===== src/rtl/popcount_seq_if.sv =====
// Handshake/data bundle for popcount_seq: request side (valid, mode, data,
// abort) driven by the master, status/result side driven by the engine.
interface popcount_seq_if #(
  parameter int DATA_W = 16,
  parameter int SUM_W  = $clog2(DATA_W + 1)
);
  logic              i_valid;
  logic [1:0]        i_mode;
  logic [DATA_W-1:0] i_data;
  logic              i_abort;
  logic              o_ready;
  logic              o_busy;
  logic              o_done;
  logic [SUM_W-1:0]  o_sum;

  modport master (
    output i_valid, i_mode, i_data, i_abort,
    input  o_ready, o_busy, o_done, o_sum
  );

  modport slave (
    input  i_valid, i_mode, i_data, i_abort,
    output o_ready, o_busy, o_done, o_sum
  );
endinterface


===== src/rtl/popcount_seq.sv =====
// Sequential bit-statistics engine: scans one bit per clock and returns the
// ones count, zeros count, leading-zero count or trailing-zero count of a
// captured DATA_W-bit word. Variable latency, minimal datapath.
module popcount_seq #(
  parameter int DATA_W = 16
) (
  input  logic           i_clk,
  input  logic           i_rst_n,
  popcount_seq_if.slave  bus
);

  localparam int SUM_W = $clog2(DATA_W + 1);
  localparam int IDX_W = $clog2(DATA_W);

  typedef enum logic [1:0] {
    S_IDLE = 2'd0,
    S_RUN  = 2'd1,
    S_DONE = 2'd2
  } state_t;

  state_t              state_q, state_d;
  logic [DATA_W-1:0]   shreg_q, shreg_d;
  logic [1:0]          mode_q,  mode_d;
  logic [SUM_W-1:0]    acc_q,   acc_d;
  logic [IDX_W-1:0]    idx_q,   idx_d;
  logic [SUM_W-1:0]    sum_q,   sum_d;

  logic                bit_b;
  logic                inc;
  logic [DATA_W-1:0]   shreg_shift;
  logic [SUM_W-1:0]    acc_inc;
  logic                scan_end;

  // Per-cycle scan datapath: examined bit, increment, shifted word, end test.
  always_comb begin
    bit_b       = (mode_q == 2'd3) ? shreg_q[0] : shreg_q[DATA_W-1];
    inc         = (mode_q == 2'd0) ? bit_b : ~bit_b;
    shreg_shift = (mode_q == 2'd3) ? {1'b0, shreg_q[DATA_W-1:1]}
                                   : {shreg_q[DATA_W-2:0], 1'b0};
    acc_inc     = acc_q + SUM_W'(inc);
    scan_end    = (idx_q == IDX_W'(DATA_W - 1))
               || ((mode_q == 2'd0) && (shreg_shift == '0))
               || (mode_q[1] && bit_b);
  end

  // Next-state and datapath-load decisions; abort overrides scan completion.
  always_comb begin
    state_d = state_q;
    shreg_d = shreg_q;
    mode_d  = mode_q;
    acc_d   = acc_q;
    idx_d   = idx_q;
    sum_d   = sum_q;
    case (state_q)
      S_IDLE: begin
        if (bus.i_valid) begin
          state_d = S_RUN;
          shreg_d = bus.i_data;
          mode_d  = bus.i_mode;
          acc_d   = '0;
          idx_d   = '0;
        end
      end
      S_RUN: begin
        if (bus.i_abort) begin
          state_d = S_IDLE;
        end else begin
          shreg_d = shreg_shift;
          acc_d   = acc_inc;
          idx_d   = idx_q + IDX_W'(1);
          if (scan_end) begin
            state_d = S_DONE;
            sum_d   = acc_inc;
          end
        end
      end
      S_DONE:  state_d = S_IDLE;
      default: state_d = S_IDLE;
    endcase
  end

  // State and datapath registers, asynchronously cleared.
  always_ff @(posedge i_clk or negedge i_rst_n) begin
    if (!i_rst_n) begin
      state_q <= S_IDLE;
      shreg_q <= '0;
      mode_q  <= '0;
      acc_q   <= '0;
      idx_q   <= '0;
      sum_q   <= '0;
    end else begin
      state_q <= state_d;
      shreg_q <= shreg_d;
      mode_q  <= mode_d;
      acc_q   <= acc_d;
      idx_q   <= idx_d;
      sum_q   <= sum_d;
    end
  end

  // Status outputs decode straight from the state register.
  assign bus.o_ready = (state_q == S_IDLE);
  assign bus.o_busy  = (state_q == S_RUN);
  assign bus.o_done  = (state_q == S_DONE);
  assign bus.o_sum   = sum_q;

endmodule


===== src/flat_wrapper.sv =====
// flat-port wrapper written by rule: the top's interface ports become plain ports
module popcount_seq_flat 
#(
  parameter int DATA_W = 16
)
  (i_clk, i_rst_n, bus_i_valid, bus_i_mode, bus_i_data, bus_i_abort, bus_o_ready, bus_o_busy, bus_o_done, bus_o_sum);
  popcount_seq_if #(.DATA_W(DATA_W)) bus_i ();
  input  logic i_clk;
  input  logic i_rst_n;
  input wire logic [$bits(bus_i.i_valid)-1:0] bus_i_valid;
  input wire logic [$bits(bus_i.i_mode)-1:0] bus_i_mode;
  input wire logic [$bits(bus_i.i_data)-1:0] bus_i_data;
  input wire logic [$bits(bus_i.i_abort)-1:0] bus_i_abort;
  output wire logic [$bits(bus_i.o_ready)-1:0] bus_o_ready;
  output wire logic [$bits(bus_i.o_busy)-1:0] bus_o_busy;
  output wire logic [$bits(bus_i.o_done)-1:0] bus_o_done;
  output wire logic [$bits(bus_i.o_sum)-1:0] bus_o_sum;
  assign bus_i.i_valid = bus_i_valid;
  assign bus_i.i_mode = bus_i_mode;
  assign bus_i.i_data = bus_i_data;
  assign bus_i.i_abort = bus_i_abort;
  assign bus_o_ready = bus_i.o_ready;
  assign bus_o_busy = bus_i.o_busy;
  assign bus_o_done = bus_i.o_done;
  assign bus_o_sum = bus_i.o_sum;
  popcount_seq #(.DATA_W(DATA_W)) u_core (.i_clk(i_clk), .i_rst_n(i_rst_n), .bus(bus_i));
endmodule

===== config.mk =====
export PLATFORM = asap7
export DESIGN_NAME = popcount_seq_flat
export DESIGN_NICKNAME = d
export VERILOG_FILES = /design/src/rtl/popcount_seq_if.sv /design/src/rtl/popcount_seq.sv /design/src/flat_wrapper.sv
export SDC_FILE = /design/constraint.sdc
export NUM_CORES = 1
export LEC_CHECK = 0
export BUFFER_PORTS_ARGS = -buffer_cell BUFx2_ASAP7_75t_R
export CORE_ASPECT_RATIO = 1.4
export CORE_MARGIN = 1.2
export CORE_UTILIZATION = 24
export CORNER = WC
export CTS_BUF_LIST = BUFx8_ASAP7_75t_R BUFx16f_ASAP7_75t_R
export CTS_CLUSTER_SIZE = 30
export DETAILED_ROUTE_END_ITERATION = 7
export GPL_ROUTABILITY_DRIVEN = 0
export PLACE_DENSITY = 0.41
export SKIP_CTS_REPAIR_TIMING = 1
export SLEW_MARGIN = 25
export SYNTH_ARGS = -nofsm -noshare
export SYNTH_HDL_FRONTEND = slang
export SYNTH_SLANG_ARGS = --single-unit

===== constraint.sdc =====
# times in ps, capacitances in fF
create_clock -name i_clk -period 370 [get_ports i_clk]
set_clock_uncertainty 5 [all_clocks]
set_input_delay 37 -clock i_clk [delete_from_list [all_inputs] [get_ports i_clk]]
set_output_delay 37 -clock i_clk [all_outputs]
set_load 10 [all_outputs]

==> results of run 1 <==
per-stage QoR:
step	hold slack, ps	setup WS, ps	power (mW)	utilization	TNS, ps
after floorplan	3.75	-32.9	0.458	-	-309
after global placement	72.3	-19.2	0.551	0.323	-341
after detailed placement	48.6	-21.2	0.552	0.326	-352
after CTS	-28.5	-78.4	0.624	0.334	-467
after global routing	11.1	-33.2	0.685	0.353	-471
final	11.4	-21.7	0.658	0.353	-175
layer usage:
layer  vias to the layer above  GRT usage  wire [um]
M5                           0     0.0133         19
M3                          68      0.104        397
M1                         948          -          -
M4                          17     0.0159         38
M2                        1364     0.0907        275
M7                           -          0          0
M6                           0          0          0
power breakdown:
| group | internal [mW] | leakage (nW) | switching [mW] |
|---|---|---|---|
| sequential | 0.140 | 81.4 | 0.0261 |
| clock | 0.0430 | 19.8 | 0.0285 |
| combinational | 0.206 | 345 | 0.213 |
cell families (layout without fill, tap and decap cells):
family	count (synthesis)	count (layout)	synth area share
AO/OA/AOI/OAI	83	83	0.294
other	1	34	0.00145
AND/OR/NAND/NOR	62	64	0.188
buffers and inverters	29	111	0.0579
flip-flops	34	34	0.427
XOR/XNOR	6	6	0.0319
cell type report:
cell class	instances	area [um2]
timing repair buffer	89	7.60
tap	96	2.80
multi-input combinational	153	16.4
inverter	16	0.714
clock buffer	6	1.05
sequential	34	12.9
fill	660	78.8
tie	34	1.49
cell usage after synthesis:
cell / count / share of area
AND3x1: 2 / 0.0058
BUFx4: 1 / 0.0034
OR4x1: 3 / 0.010
TIEHIx1: 1 / 0.0014
AND4x2: 2 / 0.0077
BUFx6f: 1 / 0.0048
AND2x2: 18 / 0.052
OR3x1: 8 / 0.023
OR2x2: 1 / 0.0029
OA211x2: 17 / 0.066
AND4x1: 2 / 0.0068
BUFx2: 11 / 0.027
AOI21x1: 21 / 0.081
AOI211x1: 1 / 0.0058
NOR2x1: 6 / 0.017
DFFASRHQNx1: 34 / 0.43
XNOR2x2: 6 / 0.032
INVx1: 16 / 0.023
AO32x1: 1 / 0.0039
AND5x1: 1 / 0.0039
NOR2x2: 1 / 0.0048
AO21x1: 26 / 0.075
OR2x4: 1 / 0.0039
AO21x2: 1 / 0.0034
OAI22x1: 2 / 0.0097
OAI21x1: 5 / 0.019
OA21x2: 9 / 0.030
NAND2x1: 17 / 0.049
path summary, 6_finish.rpt:
kind                                              start                              end  slack, ps
hold reg to reg             u_core.acc_q[4]$_DFFE_PN0P_      u_core.acc_q[4]$_DFFE_PN0P_         82
setup / recovery           u_core.mode_q[1]$_DFFE_PN0P_  u_core.bus.o_sum[0]$_DFFE_PN0P_        -22
setup reg to reg           u_core.mode_q[1]$_DFFE_PN0P_  u_core.bus.o_sum[0]$_DFFE_PN0P_        -22
max in group asynchronous                       i_rst_n     u_core.mode_q[0]$_DFFE_PN0P_        294
min in group i_clk                        bus_i_data[0]    u_core.shreg_q[0]$_DFFE_PN0P_         25
hold / removal                                  i_rst_n      u_core.idx_q[0]$_DFFE_PN0P_         11
critical path, stage by stage (launching register included):
cell	delay, ps
DFFASRHQNx1	111
AND4x2	60
AND4x2	53
AOI211x1	28
BUFx6f	38
NOR2x2	30
AO21x2	36
state kept, by name, indices dropped and copies added, names as in the netlist:
register and count:
u_core.acc_q 5, u_core.shreg_q 16, u_core.idx_q 4, u_core.bus.o_sum 5, u_core.mode_q 2, u_core.state_q 2
==> flow_metrics.py, run 1 <==
metrics = {
    "outcome": {
        "outcome": "finished with violations",
        "violations": "negative setup slack",
    },
    "route": {
        "dr.pass1.iters": 2,
        "drcViolationCount": 0,
        "via_count": 2397,
        "ant_nets": 0,
        "drt-initial-drc-count": 43,
        "route.final.wire_length_um": 730,
        "via_per_inst": 5.60,
        "wl_per_cell_um": 1.71,
    },
    "clock_network": {
        "cts_buffer_depth": 2,
        "insertion_delay_ps": 66,
        "clk_pin_slew_ps": 21,
        "cts_tree": "built",
        "clockRootBuffer": "BUFx8",
        "cts_buffers": 5,
        "htree_levels": 2,
        "clock-sinks": 34,
    },
    "grt": {
        "grt_util_all_layers": 0.0466,
        "grt-ovfl-total": 0,
        "grt_pass1_vias": 2193,
        "grt_start_max_net_pins": 20,
        "grt_pass1_wl_um": 1100,
    },
    "critical_path": {
        "cp.arrival_ps": 424,
        "crit_type": "register to register",
        "crit_path_start_kind": "register",
        "path_max_fanout": 7,
        "worstPathRequired_ps": 402,
        "endpoint_kind": "register",
        "r2r_cells": 6,
    },
    "sta": {
        "clock.fmax_mhz": 2550,
        "final.min_clock_period_ps": 392,
        "final_max_slew_viol_count": 0,
        "fin_ws_ps": -21.7,
        "rsz0062_at_grt": "true",
        "hold_viol": 0,
        "slew_headroom": 0.741,
        "worstMarginPinSlew_ps": 82.8,
        "fin_crit_sh": 1.06,
        "setup_viol": 15,
    },
    "cells_and_area": {
        "fin_area_um2": 43.0,
        "final_layout_size_suffix_gt1_frac": 0.476,
        "nets": 355,
        "area_growth_syn_to_layout_pct": 42.2,
        "final_cell_mix": "67 x BUFx2, 34 x DFFASRHQNx1, 34 x TIEHIx1, 26 x AO21x1, 21 x AOI21x1",
        "stdcell_count": 428,
        "num_antenna_cells": 0,
        "layout_commonest_cell": "BUFx2",
    },
    "floorplan": {
        "dieWidth_um": 11.9,
        "rows": 48,
        "core_area_um2": 122,
        "die_y_um": 15.7,
        "ios": 30,
        "initial_core_util": 0.248,
        "die-area_um2": 186,
    },
    "placed_design": {
        "io_buffers": 29,
        "dpl.hpwl_um": 540,
        "placed_cell_area_um2": 39.7,
        "dp.cells": 406,
    },
    "yosys": {
        "seq_area_frac_synth": 0.427,
        "synthesis.instances": 215,
        "yosysUniqueCellTypes": 28,
        "yosysWarningCount": 1,
        "syn_area_um2": 30.2,
        "synth-seq-cells": 34,
        "postSynthAreaPerCell_um2": 0.141,
    },
    "hold_path": {
        "holdCritPathClass": "input port to asynchronous set/reset pin",
    },
    "job": {
        "drv_cap": 0,
    },
    "power": {
        "leakagePower_nw": 447,
        "power.density_nw_per_um2": 15300,
        "peakVddDrop_v": 0.00407,
    },
}
(Power assumes the default switching activity.)
==> run 2, diff against run 1 <==
- CAP_MARGIN: not set -> 0
- CORE_ASPECT_RATIO: 1.4 -> 0.6
- SETUP_SLACK_MARGIN: not set -> 10.0
==> run 2 against run 1 <==
Sequential cell count unchanged. Global-route usage up 0.23 points. First-iteration DRC count down 14%. Sequential power about the same. Largest power group unchanged. Critical path depth unchanged. Worst hold slack better by 0.46 ps. The run still ends with negative setup slack unresolved. Count of clock-buffer cells in the layout unchanged. Largest cell class unchanged.
==> flow_metrics.py, run 2 (synthesized netlist as in run 1, its figures left out) <==
metrics = {
    "outcome": {
        "outcome": "finished with violations",
        "violations": "negative setup slack",
    },
    "clock_network": {
        "clockRootBuffer": "BUFx8",
        "cts_buffers": 5,
        "clk_pin_slew_ps": 23,
        "cts_tree": "built",
        "clock-sinks": 34,
        "insertion_delay_ps": 68,
        "cts_buffer_depth": 2,
        "htree_levels": 2,
    },
    "sta": {
        "final.min_clock_period_ps": 402,
        "slew_headroom": 0.588,
        "fin_ws_ps": -32.1,
        "fin_crit_sh": 1.09,
        "setup_viol": 29,
        "clock.fmax_mhz": 2490,
        "final_max_slew_viol_count": 0,
        "rsz0062_at_grt": "true",
        "hold_viol": 0,
        "worstMarginPinSlew_ps": 132,
    },
    "floorplan": {
        "die-area_um2": 187,
        "dieWidth_um": 16.9,
        "initial_core_util": 0.250,
        "ios": 30,
        "die_y_um": 11.1,
        "rows": 31,
        "core_area_um2": 121,
    },
    "power": {
        "leakagePower_nw": 476,
        "power_frac_comb": 0.644,
        "clkPwrFrac": 0.109,
        "power_frac_seq": 0.248,
        "peakVddDrop_v": 0.00308,
        "p_sw_uw": 275,
        "swShare": 0.402,
        "internal_power_uw": 408,
        "power.density_nw_per_um2": 16000,
    },
    "grt": {
        "grt_pass1_vias": 2271,
        "grt-ovfl-total": 0,
        "grt_pass1_wl_um": 1140,
        "grt_util_all_layers": 0.0489,
        "grt_start_max_net_pins": 27,
    },
    "route": {
        "via_count": 2436,
        "route.final.wire_length_um": 745,
        "via_per_inst": 6.20,
        "drt-initial-drc-count": 37,
        "drcViolationCount": 0,
        "dr.pass1.iters": 3,
        "ant_nets": 0,
        "wl_per_cell_um": 1.90,
    },
    "cells_and_area": {
        "area_growth_syn_to_layout_pct": 41.6,
        "top_register": "u_core.shreg_q",
        "largest_register_ffs": 16,
        "layout_commonest_cell": "BUFx2",
        "final_layout_size_suffix_gt1_frac": 0.480,
        "num_antenna_cells": 0,
        "nets": 352,
        "stdcell_count": 393,
        "final_cell_mix": "59 x BUFx2, 34 x DFFASRHQNx1, 34 x TIEHIx1, 26 x AO21x1, 21 x AOI21x1",
    },
    "job": {
        "drv_cap": 0,
    },
    "placed_design": {
        "dp_slack_ps": -44.2,
        "dp.cells": 376,
        "io_buffers": 29,
        "dpl.hpwl_um": 561,
    },
    "critical_path": {
        "r2r_cells": 6,
        "crit_path_start_kind": "register",
        "endpoint_kind": "register",
        "cp.arrival_ps": 435,
        "worstPathRequired_ps": 403,
        "crit_type": "register to register",
        "r2r-start": "u_core.mode_q[1]$_DFFE_PN0P_",
        "path_max_fanout": 7,
        "rrSetupSlack_ps": -32,
        "r2r_end": "u_core.bus.o_sum[0]$_DFFE_PN0P_",
    },
    "hold_path": {
        "holdCritPathClass": "input port to asynchronous set/reset pin",
    },
}
-- run 2: cell count changes in the layout (fill, tap and decap cells not counted), sizes merged --
cell,change
INV,+2
NOR2,-1
BUF,-1
OR2,-1
-- run 2: cell type report --
cell class                 instances  area, um2
inverter                          16      0.802
multi-input combinational        151       16.3
clock inverter                     2      0.102
fill                             628       77.9
sequential                        34       12.9
clock buffer                       6       1.05
tap                               62       1.81
tie                               34       1.49
timing repair buffer              88       8.38
-- run 2: routing by layer --
metal  vias up  wire (um)  GRT usage
M7           -          0          0
M6           0          0          0
M5           0         23     0.0128
M4          21         60     0.0246
M3          97        283     0.0737
M2        1376        377      0.131
M1         942          -          -
-- run 2: power groups by stage --
stage          Clock, mW  Combinational, mW  Sequential [mW]
4_1_cts           0.0758              0.389            0.170
3_3_place_gp           0              0.388            0.171
5_1_grt           0.0790              0.462            0.173
2_1_floorplan          0              0.279            0.181
6_report          0.0743              0.440            0.169
3_5_place_dp           0              0.388            0.171
-- run 2: metrics by stage --
stage               TNS [ps]  total power [mW]  hold WS (ps)  utilization  cell area [um2]
global route            -748             0.713          15.2        0.354             42.8
CTS                     -510             0.634         -36.9        0.331             40.0
floorplan               -335             0.459          3.75            -             32.0
finish                  -416             0.684          11.9        0.354             42.8
detailed placement      -440             0.559          39.4        0.322             38.8
global placement        -373             0.559          39.3        0.322             38.8
-- run 2: how the worst max path moves through the flow --
stage | start | end | slack [ps] | cells past startpoint
floorplan | u_core.mode_q[1]$_DFFE_PN0P_ | u_core.bus.o_sum[3]$_DFFE_PN0P_ | -33 | 5
global placement | u_core.mode_q[0]$_DFFE_PN0P_ | u_core.bus.o_sum[0]$_DFFE_PN0P_ | -39 | 7
detailed placement | u_core.mode_q[0]$_DFFE_PN0P_ | u_core.bus.o_sum[0]$_DFFE_PN0P_ | -44 | 7
CTS | u_core.state_q[1]$_DFFE_PN0P_ | bus_o_busy | -57 | 4
global route | u_core.mode_q[1]$_DFFE_PN0P_ | u_core.bus.o_sum[0]$_DFFE_PN0P_ | -45 | 6
finish | u_core.mode_q[1]$_DFFE_PN0P_ | u_core.bus.o_sum[0]$_DFFE_PN0P_ | -32 | 6
-- run 2: worst max-delay path, stage by stage (launching register included) --
cell and delay (ps):
DFFASRHQNx1 116, AND4x2 61, AND4x2 53, AOI211x1 28, BUFx6f 39, NOR2x2 32
AO21x2 37
==> run 3, diff against run 2 <==
- CAP_MARGIN: 0 -> 20
- REMOVE_ABC_BUFFERS: not set -> 1
- SLEW_MARGIN: 25 -> 20
==> run 3 against run 2 <==
The run still ends with negative setup slack unresolved. Sequential cell count unchanged. Wire length up 5.2%. Setup slack better by 3.2 ps. Non-clock buffer count rose by 5. Total power decreased by 0.39%. Sequential power about the same. Critical path depth is the same. Sequential share of layout area shrank 0.17 points. Largest power group unchanged. Combinational power up 1%. Maximum frequency is 0.80% higher. Die area unchanged. Highest routed layer unchanged. Worst hold slack better by 5.3 ps.
==> flow_metrics.py, run 3 (synthesized netlist as in run 1, its figures left out) <==
metrics = {
    "outcome": {
        "outcome": "finished with violations",
        "violations": "negative setup slack",
    },
    "grt": {
        "grt-ovfl-total": 0,
        "grt_pass1_vias": 2182,
        "grt_start_max_net_pins": 24,
        "grt_pass1_wl_um": 1150,
        "grt_util_all_layers": 0.0501,
    },
    "route": {
        "drcViolationCount": 0,
        "via_per_inst": 6.32,
        "via_count": 2515,
        "routed-wl-m4_um": 53,
        "route.final.wire_length_um": 784,
        "wl_m2_um": 411,
        "wl_m3_um": 293,
        "ant_nets": 0,
        "drt-initial-drc-count": 59,
        "wl_per_cell_um": 1.97,
        "dr.pass1.iters": 2,
    },
    "clock_network": {
        "cts_buffers": 5,
        "insertion_delay_ps": 68,
        "cts_buffer_depth": 2,
        "htree_levels": 2,
        "clock-sinks": 34,
        "clockRootBuffer": "BUFx8",
        "cts_tree": "built",
        "clk_pin_slew_ps": 23,
    },
    "sta": {
        "setup_viol": 25,
        "hold_viol": 0,
        "fin_ws_ps": -28.9,
        "hold_ws_ps": 17.1,
        "slew_headroom": 0.632,
        "final_max_slew_viol_count": 0,
        "rsz0062_at_grt": "true",
        "worstMarginPinSlew_ps": 118,
        "fin_crit_sh": 1.08,
        "final.min_clock_period_ps": 399,
        "clock.fmax_mhz": 2510,
    },
    "cells_and_area": {
        "top_register": "u_core.shreg_q",
        "stdcell_count": 398,
        "num_antenna_cells": 0,
        "nFillCells": 606,
        "largest_register_ffs": 16,
        "area_growth_syn_to_layout_pct": 42.4,
        "nets": 357,
        "final_cell_mix": "66 x BUFx2, 34 x DFFASRHQNx1, 34 x TIEHIx1, 26 x AO21x1, 21 x AOI21x1",
        "layout_commonest_cell": "BUFx2",
        "multiInputGateArea_um2": 16.6,
        "regArea_um2": 12.9,
        "final_layout_size_suffix_gt1_frac": 0.476,
    },
    "floorplan": {
        "dieWidth_um": 16.9,
        "die_y_um": 11.1,
        "die-area_um2": 187,
        "ios": 30,
        "initial_core_util": 0.250,
        "rows": 31,
        "core_area_um2": 121,
    },
    "critical_path": {
        "endpoint_kind": "register",
        "path_max_fanout": 7,
        "worstPathRequired_ps": 402,
        "crit_path_start_kind": "register",
        "cp.arrival_ps": 431,
        "crit_type": "register to register",
    },
    "placed_design": {
        "dp_slack_ps": -32.0,
        "io_buffers": 29,
        "dpl.hpwl_um": 579,
        "dp.cells": 371,
    },
    "power": {
        "peakVddDrop_v": 0.00322,
        "power.density_nw_per_um2": 15800,
        "p_sw_uw": 281,
        "clkPwrFrac": 0.102,
        "power_frac_seq": 0.245,
        "power_frac_comb": 0.654,
        "power_uw": 681,
        "internal_power_uw": 399,
        "swShare": 0.413,
        "leakagePower_nw": 479,
    },
    "hold_path": {
        "holdCritPathClass": "input port to asynchronous set/reset pin",
    },
    "job": {
        "drv_cap": 0,
    },
}
## run 3: final cells by class
cell class / count / share of cell area
clock buffers: 5 / 0.0203
clock inverters: 3 / 0.00373
inverters: 16 / 0.0169
multi-input cells: 151 / 0.386
flip-flops and latches: 34 / 0.300
well taps: 62 / 0.0420
tie cells: 34 / 0.0346
repair buffers: 93 / 0.197
## run 3: critical path: stages, from the launching register on
cell and delay [ps]:
DFFASRHQNx1 113, AND4x2 61, AND4x2 53, AOI211x1 29, BUFx6f 39, NOR2x2 31, AO21x2 37
## run 3: path summary, 6_finish.rpt
kind,startpoint,endpoint,slack (ps),cells past startpoint
setup reg to reg,u_core.mode_q[1]$_DFFE_PN0P_,u_core.bus.o_sum[0]$_DFFE_PN0P_,-29,6
setup / recovery,u_core.mode_q[1]$_DFFE_PN0P_,u_core.bus.o_sum[0]$_DFFE_PN0P_,-29,6
hold / removal,i_rst_n,u_core.acc_q[4]$_DFFE_PN0P_,17,3
hold reg to reg,u_core.acc_q[4]$_DFFE_PN0P_,u_core.acc_q[4]$_DFFE_PN0P_,82,1
min in group i_clk,bus_i_data[0],u_core.shreg_q[0]$_DFFE_PN0P_,21,4
max in group asynchronous,i_rst_n,u_core.idx_q[3]$_DFFE_PN0P_,301,3
## run 3: power by group through the flow
| stage | clock [mW] | sequential [mW] | combinational [mW] |
|---|---|---|---|
| 2_1_floorplan | 0 | 0.183 | 0.255 |
| 3_3_place_gp | 0 | 0.169 | 0.394 |
| 3_5_place_dp | 0 | 0.168 | 0.394 |
| 4_1_cts | 0.0699 | 0.167 | 0.395 |
| 5_1_grt | 0.0730 | 0.169 | 0.465 |
| 6_report | 0.0693 | 0.167 | 0.445 |
## run 3: routing by layer
layer,share of wire,global-route usage
M7,0,0
M6,0,0
M5,0.032,0.0148
M4,0.068,0.0185
M3,0.37,0.0734
M2,0.52,0.141
## run 3: stage by stage
step | TNS (ps) | area (um2) | utilization
6_report | -234 | 43.0 | 0.357
5_1_grt | -584 | 43.0 | 0.357
4_1_cts | -232 | 39.7 | 0.329
3_5_place_dp | -196 | 38.7 | 0.320
3_3_place_gp | -136 | 38.7 | 0.320
2_1_floorplan | -2405 | 30.6 | -
